<file path="src/rtl/led_frame_sequencer_if.sv">
// Write/handshake bus between the frame sequencer (master) and the LED matrix SPI driver (slave).
interface led_frame_sequencer_if;
  logic [15:0] drv_data;
  logic [4:0]  drv_addr;
  logic        drv_we;
  logic        drv_start;
  logic        drv_ready;

  modport master (
    output drv_data,
    output drv_addr,
    output drv_we,
    output drv_start,
    input  drv_ready
  );

  modport slave (
    input  drv_data,
    input  drv_addr,
    input  drv_we,
    input  drv_start,
    output drv_ready
  );
endinterface

</file>
<file path="src/rtl/led_frame_sequencer.sv">
// Autonomous frame player: copies preloaded 32-word frames into the matrix driver,
// starts each transfer, waits for completion and a programmable hold, then advances.
module led_frame_sequencer #(
  parameter int unsigned NFRAMES = 4,
  parameter int unsigned FW      = 2,
  parameter int unsigned HOLD_W  = 16
) (
  input  logic                 in_clk,
  input  logic                 in_rst,
  input  logic [15:0]          cpu_data,
  input  logic [FW+4:0]        cpu_addr,
  input  logic                 cpu_we,
  input  logic                 cpu_run,
  input  logic [FW-1:0]        cfg_last,
  input  logic                 cfg_loop,
  input  logic [HOLD_W-1:0]    cfg_hold,
  led_frame_sequencer_if.master drv,
  output logic                 out_busy,
  output logic [FW-1:0]        out_frame,
  output logic                 out_done
);

  typedef enum logic [2:0] {
    StIdle, StWaitRdy, StLoad, StStart, StBusy, StHold, StNext
  } state_e;

  state_e              r_state;
  state_e              w_state_next;
  logic [FW-1:0]       r_frame;
  logic [5:0]          r_word;
  logic [HOLD_W-1:0]   r_hold;
  logic [15:0]         r_mem [NFRAMES*32];
  logic [15:0]         r_rd_data;
  logic [4:0]          r_drv_addr;
  logic                r_drv_we;
  logic                w_rd_en;
  logic                w_stop;

  // Word counter reaches 32 one cycle after the last read, so the final write is visible
  // before START and drv_we never overlaps drv_start.
  assign w_rd_en = (r_state == StLoad) && !r_word[5];
  assign w_stop  = !cpu_run || ((r_frame == cfg_last) && !cfg_loop);

  always_ff @(posedge in_clk or posedge in_rst) begin
    if (in_rst) begin
      r_state <= StIdle;
    end else begin
      r_state <= w_state_next;
    end
  end

  always_comb begin
    w_state_next = r_state;
    unique case (r_state)
      StIdle:    if (cpu_run) w_state_next = StWaitRdy;
      StWaitRdy: if (drv.drv_ready) w_state_next = StLoad;
      StLoad:    if (r_word[5]) w_state_next = StStart;
      StStart:   if (!drv.drv_ready) w_state_next = StBusy;
      StBusy:    if (drv.drv_ready) w_state_next = (cfg_hold == '0) ? StNext : StHold;
      StHold:    if (r_hold <= HOLD_W'(1)) w_state_next = StNext;
      StNext:    w_state_next = w_stop ? StIdle : StWaitRdy;
      default:   w_state_next = StIdle;
    endcase
  end

  always_comb begin
    out_busy      = (r_state != StIdle);
    out_done      = (r_state == StNext) && w_stop;
    drv.drv_start = (r_state == StStart);
  end

  assign drv.drv_data = r_rd_data;
  assign drv.drv_addr = r_drv_addr;
  assign drv.drv_we   = r_drv_we;
  assign out_frame    = r_frame;

  // Store array carries no reset so it can map onto block RAM.
  always_ff @(posedge in_clk) begin
    if (cpu_we) begin
      r_mem[cpu_addr] <= cpu_data;
    end
  end

  always_ff @(posedge in_clk or posedge in_rst) begin
    if (in_rst) begin
      r_frame    <= '0;
      r_word     <= '0;
      r_hold     <= '0;
      r_rd_data  <= '0;
      r_drv_addr <= '0;
      r_drv_we   <= 1'b0;
    end else begin
      r_drv_we <= w_rd_en;
      if (w_rd_en) begin
        r_rd_data  <= r_mem[{r_frame, r_word[4:0]}];
        r_drv_addr <= r_word[4:0];
      end
      r_word <= (r_state == StLoad) ? r_word + 6'd1 : 6'd0;
      if (r_state == StBusy) begin
        r_hold <= cfg_hold;
      end else if (r_state == StHold) begin
        r_hold <= r_hold - HOLD_W'(1);
      end
      if ((r_state == StIdle) && cpu_run) begin
        r_frame <= '0;
      end else if ((r_state == StNext) && !w_stop) begin
        r_frame <= (r_frame == cfg_last) ? '0 : r_frame + FW'(1);
      end
    end
  end

endmodule

</file>
<file path="src/flat_wrapper.sv">
// flat-port wrapper written by rule: the top's interface ports become plain ports
module led_frame_sequencer_flat 
#(
  parameter int unsigned NFRAMES = 4,
  parameter int unsigned FW      = 2,
  parameter int unsigned HOLD_W  = 16
)
  (in_clk, in_rst, cpu_data, cpu_addr, cpu_we, cpu_run, cfg_last, cfg_loop, cfg_hold, out_busy, out_frame, out_done, drv_drv_data, drv_drv_addr, drv_drv_we, drv_drv_start, drv_drv_ready);
  led_frame_sequencer_if drv_i ();
  input  logic in_clk;
  input  logic in_rst;
  input  logic [15:0] cpu_data;
  input  logic [FW+4:0] cpu_addr;
  input  logic cpu_we;
  input  logic cpu_run;
  input  logic [FW-1:0] cfg_last;
  input  logic cfg_loop;
  input  logic [HOLD_W-1:0] cfg_hold;
  output logic out_busy;
  output logic [FW-1:0] out_frame;
  output logic out_done;
  output wire logic [$bits(drv_i.drv_data)-1:0] drv_drv_data;
  output wire logic [$bits(drv_i.drv_addr)-1:0] drv_drv_addr;
  output wire logic [$bits(drv_i.drv_we)-1:0] drv_drv_we;
  output wire logic [$bits(drv_i.drv_start)-1:0] drv_drv_start;
  input wire logic [$bits(drv_i.drv_ready)-1:0] drv_drv_ready;
  assign drv_drv_data = drv_i.drv_data;
  assign drv_drv_addr = drv_i.drv_addr;
  assign drv_drv_we = drv_i.drv_we;
  assign drv_drv_start = drv_i.drv_start;
  assign drv_i.drv_ready = drv_drv_ready;
  led_frame_sequencer #(.NFRAMES(NFRAMES), .FW(FW), .HOLD_W(HOLD_W)) u_core (.in_clk(in_clk), .in_rst(in_rst), .cpu_data(cpu_data), .cpu_addr(cpu_addr), .cpu_we(cpu_we), .cpu_run(cpu_run), .cfg_last(cfg_last), .cfg_loop(cfg_loop), .cfg_hold(cfg_hold), .drv(drv_i), .out_busy(out_busy), .out_frame(out_frame), .out_done(out_done));
endmodule
</file>
<file path="config.mk">
export PLATFORM = ihp-sg13g2
export DESIGN_NAME = led_frame_sequencer_flat
export DESIGN_NICKNAME = d
export VERILOG_FILES = /design/src/rtl/led_frame_sequencer_if.sv /design/src/rtl/led_frame_sequencer.sv /design/src/flat_wrapper.sv
export SDC_FILE = /design/constraint.sdc
export NUM_CORES = 2
export LEC_CHECK = 0
export BUFFER_PORTS_ARGS = -buffer_cell sg13g2_buf_2
export CORE_AREA = 17 17 642 645
export CTS_CLUSTER_DIAMETER = 40
export DETAILED_ROUTE_END_ITERATION = 7
export DIE_AREA = 0 0 659 662
export PLACE_DENSITY = 0.62
export SLEW_MARGIN = 20
export SYNTH_ARGS = -nofsm -noshare
export SYNTH_HDL_FRONTEND = slang
export SYNTH_SLANG_ARGS = --single-unit
export TNS_END_PERCENT = 30
</file>
<file path="constraint.sdc">
create_clock -name in_clk -period 2 [get_ports in_clk]
set_clock_uncertainty 0.15 [all_clocks]
set_input_delay 0.4 -clock in_clk [delete_from_list [all_inputs] [get_ports in_clk]]
set_output_delay 0.4 -clock in_clk [all_outputs]
set_load 0.01 [all_outputs]
</file>
# Word level (Yosys, flattened, before mapping)
# Memory sizes are Yosys's and may differ from the RTL's. A register that Yosys moved wholly into a read port is not among the register bits.
# Index checks and enable logic that the tools add are counted.
[classes] add_sub_neg=3 mul=0 div=0 order_cmp=1 eq_ne=13 n_shift=0 muxes=17 bitwise_logic=0 n_reduce_logical=16
[ops] operator="two-way mux 16 bit" n=2
[ops] operator="one-hot mux 3 bit (7 select lines)" n=1
[ops] operator="two-way mux 3 bit" n=6
[ops] operator="less-or-equal comparator 16 x 1 -> 1 bit, second input constant" n=1
[ops] operator="zero test 16 bit" n=1
[ops] operator="subtractor 16 x 1 -> 16 bit, second input constant" n=1
[ops] operator="== test 3 bit, second input constant" n=3
[ops] operator="two-way mux 2 bit" n=4
[ops] operator="!= test 2 bit, second input constant" n=4
[ops] operator="adder 6 x 1 -> 6 bit, second input constant" n=1
[ops] operator="== test 3 x 2 -> 1 bit, second input constant" n=2
[ops] operator="two-way mux 6 bit" n=1
[ops] operator="AND reduction 6 bit" n=1
[ops] operator="logical AND 1 bit" n=5
[ops] operator="zero test 1 bit" n=4
[ops] operator="!= test 2 x 1 -> 1 bit, second input constant" n=2
[ops] operator="nonzero test 2 bit" n=2
[ops] operator="== test 3 x 1 -> 1 bit, second input constant" n=1
[ops] operator="zero test 3 bit" n=1
[ops] operator="two-way mux 1 bit" n=3
[ops] operator="nonzero test 3 bit" n=1
[ops] operator="adder 2 x 1 -> 2 bit, second input constant" n=1
[ops] operator="== test 2 bit" n=1
[ops] operator="logical OR 1 bit" n=1
[word_totals] register_bits=33 latchBits=0 ramBits=2048 rom_bits=0 input_bits=47 elab_cells=57 n_memories=1
[memory_table] name="u_core.r_mem" words=128 word_bits=16 rd=1 rd_ports_with_merged_regs=1 write_ports=1 line_no="led_frame_sequencer.sv:32" text="logic [15:0] r_mem [NFRAMES*32];"

# Logic depth before layout (Yosys ltp)
[depth] ltp_word=7 mapped_depth=14 ltp_nobuf=9

# Worst setup path before layout
# OpenSTA, ideal clock, no wires.
[synth_path] path_kind="register -> register" start="register u_core.r_word[0]" end="register u_core.r_rd_data[10], in the netlist u_core.drv.drv_data[10] (read register of u_core.r_mem)" setup_ps=124 arrival_ps=1407 required_ps=1726 slack_ps=319 stages_incl_launch_ff=9 synth_period_minus_slack_ps=1681 cell_sequence="dfrbpq_1 buf_8 buf_4 buf_2 mux4_1 mux4_1 a22oi_1 a21oi_1 or4_1"
[synth_rtl] element="from (decl)" line_no="led_frame_sequencer.sv:30" text="logic [5:0] r_word;"
[synth_rtl] element="from (signal assigned)" line_no="led_frame_sequencer.sv:98" text="r_word <= (r_state == StLoad) ? r_word + 6'd1 : 6'd0;"
[synth_rtl] element="to (decl)" line_no="led_frame_sequencer.sv:33" text="logic [15:0] r_rd_data;"

==> out/results.ini <==
[outcome]
status=finished with violations
violations=max-fanout violations, negative setup slack

[sta]
maxSlewViolCount=0
finalHoldViolCount=0
drv_fanout=2
finalSetupViolCount=14
grt_setup_unrepaired=yes
timing.final.ws_setup_ns=-0.308
maxSlewHeadroom_pct=72.7
tightest_slew_ns=0.684
hold_slack_ns=0.139
fmax_ghz=0.433
final.min_clock_period_ns=2.31
finalCritPeriodShare_pct=115

[logic_synthesis]
synth_cell_type_count=39
yosysTopAreaCell=dfrbpq_1
ys_seq_area_share_pct=57.5
syn-mean-instance-area_sq_um=27.0
yosys_warnings=1
syn_area_sq_mm=0.179
syn_inst=6617
yosys.area.top_type_share_pct=57.5
synth-seq-cells=2097
yosys-top-cells-area=dfrbpq_1 (57%), mux2_1 (21%), mux4_1 (11%)
synth_ff_type=dfrbpq_1

[floorplanning]
io_pins=74
fp.coreArea_sq_mm=0.389
tap_cells=0
rows=165
die_area_sq_mm=0.436
initial_utilization_pct=45.9
die_x_um=659
die_h_um=662

[route]
vias_per_cell=6.01
dr_total_vias=62600
drt_iter0_drc=3202
ant_nets=0
drc=0
wl_metal4_um=9200
wl_per_cell_um=40.1
wl_metal2_um=210000
first_pass_iters=5
wl_metal3_um=197000
wirelength_um=418000

[finish]
utilization_pct=61.9
area_growth_pct=34.8
fillCellCount=17400
final_cell_mix=mux2_1 (2107), dfrbpq_1 (2092), tiehi (2048)
fin_cells=10400
layout-drive-gt1-share_pct=17.8
nets=10100
layout_commonest_cell=mux2_1

[pwr]
ir_drop_v=0.0194
p_leak_nw=11600
p_per_area_mw_per_mm2=633

[clock_tree]
cts_inserted_buffers=601
cts_tree=done
clock_sinks=2097
cts.htree.levels=7
cts_max_path_buffers=4
cts_root_buf=buf_16
clk_pin_slew_ns=0.02
clk-insertion-delay-late_ns=0.49

[job]
drv_cap=0

[placement]
place_hpwl_um=314000
dp_cells=9420
place_congestion=0.505
dp_slack_ns=-0.448
io_buffers=73

[worst_setup_path]
path_max_fanout=6
end_kind=flop
rrSetupSlack_ns=-0.31
worst_setup_path_start_kind=flop
criticalPathCategory=flop to flop
worstPathRequired_ns=2.21
cp.arrival_ns=2.51

[global_route]
grt_pass1_vias=68100
globalRouteOverflowTotal=0
track_usage_pct=12.1
grt_pass1_wl_um=592000
grt_max_degree=17
antenna_found_initial=8

[worst_hold_path]
hp-class=flop to flop

[synth_stat cells, types with 12 or more instances]
master / number
a221oi_1: 54
a21oi_1: 55
a21o_1: 12
dfrbpq_1: 2097
mux2_1: 2109
buf_2: 256
nor3_1: 25
buf_8: 38
nor2b_1: 35
buf_1: 279
a22oi_1: 79
o21ai_1: 231
nor4_1: 12
nand4_1: 26
nand2_1: 106
mux4_1: 499
nand2b_1: 180
nor2_1: 149
nand3_1: 62
buf_4: 224
inv_1: 18
or2_1: 15
and2_1: 25
[what timing repair did]
action / 4_1_cts / 5_1_grt
hold buffers: 25 / 0
gates cloned: 0 / 0
endpoints found under the setup margin: 18 / 18
endpoints found under the hold margin: 33 / 0
resized for setup: 41 / 42
pin swaps: 18 / 20
setup buffers: 19 / 6
[state kept, by name, indices dropped and copies added, names as in the netlist]
| name | count |
|---|---|
| u_core.r_mem | 2048 |
| u_core.drv.drv_data | 16 |
| u_core.r_hold | 16 |
| u_core.r_word | 6 |
| u_core.drv.drv_addr | 5 |
| u_core.r_state | 3 |
| u_core.out_frame | 2 |
| u_core.drv.drv_we | 1 |
[stage by stage]
step                power, mW  TNS [ns]  instance area (sq um)
finish                    153     -1.23                 241000
global placement         81.7    -10.49                 206000
global route              156     -2.74                 241000
floorplan                76.0         0                 194000
CTS                       152     -2.52                 241000
detailed placement       81.9    -16.84                 206000
[worst max-delay path, cell delays in order (launching register included)]
cell and delay, ns:
dfrbpq_2 0.23, buf_16 0.11, buf_8 0.08, buf_1 0.19
mux2_1 0.16, o21ai_1 0.15, a21o_1 0.15, a221oi_1 0.52
nor4_2 0.19, a21o_1 0.17, o21ai_1 0.08
[cells by family after synthesis]
family,count (synthesis),synth area share (%)
flip-flops,2097,57.5
AO/OA/AOI/OAI,432,2.46
multiplexers,2608,32.0
AND/OR/NAND/NOR,652,3.14
other,1,0.00406
buffers and inverters,820,4.85
XOR/XNOR,7,0.0568
[cell type report]
| class | count | area, sq um | area share [%] |
|---|---|---|---|
| Multi-Input combinational cell | 3699 | 67500 | 28.0 |
| Antenna cell | 5 | 27.2 | 0.0113 |
| Inverter | 22 | 143 | 0.0594 |
| Tie cell | 2048 | 14900 | 6.16 |
| Timing Repair Buffer | 1604 | 22400 | 9.31 |
| Sequential cell | 2097 | 103000 | 42.6 |
| Clock inverter | 197 | 1370 | 0.567 |
| Clock buffer | 740 | 32100 | 13.3 |
[worst paths after layout]
kind | cells past startpoint | from | to
max reg2reg | 10 | u_core.r_word[0]$_DFF_PP0_ | u_core.drv.drv_data[1]$_DFFE_PP0P_
min in group asynchronous | 2 | in_rst | u_core.drv.drv_data[9]$_DFFE_PP0P_
max in group asynchronous | 4 | in_rst | u_core.r_hold[3]$_DFFE_PP0P_
min reg2reg | 2 | u_core.drv.drv_addr[3]$_DFFE_PP0P_ | u_core.drv.drv_addr[3]$_DFFE_PP0P_
min | 2 | u_core.drv.drv_addr[3]$_DFFE_PP0P_ | u_core.drv.drv_addr[3]$_DFFE_PP0P_
max | 10 | u_core.r_word[0]$_DFF_PP0_ | u_core.drv.drv_data[1]$_DFFE_PP0P_
[routing by layer]
metal	share of wire [%]	track usage, %
Metal2	50	27.7
Metal3	47	20.9
Metal4	2.2	0.200
Metal5	0.34	0.118
[power by group]
| part | switching (mW) | internal (mW) |
|---|---|---|
| Clock | 18.9 | 51.6 |
| Sequential | 1.55 | 61.8 |
| Combinational | 7.74 | 11.0 |
| Total | 28.2 | 124 |
Note: power is estimated with default switching activity, not from simulation.
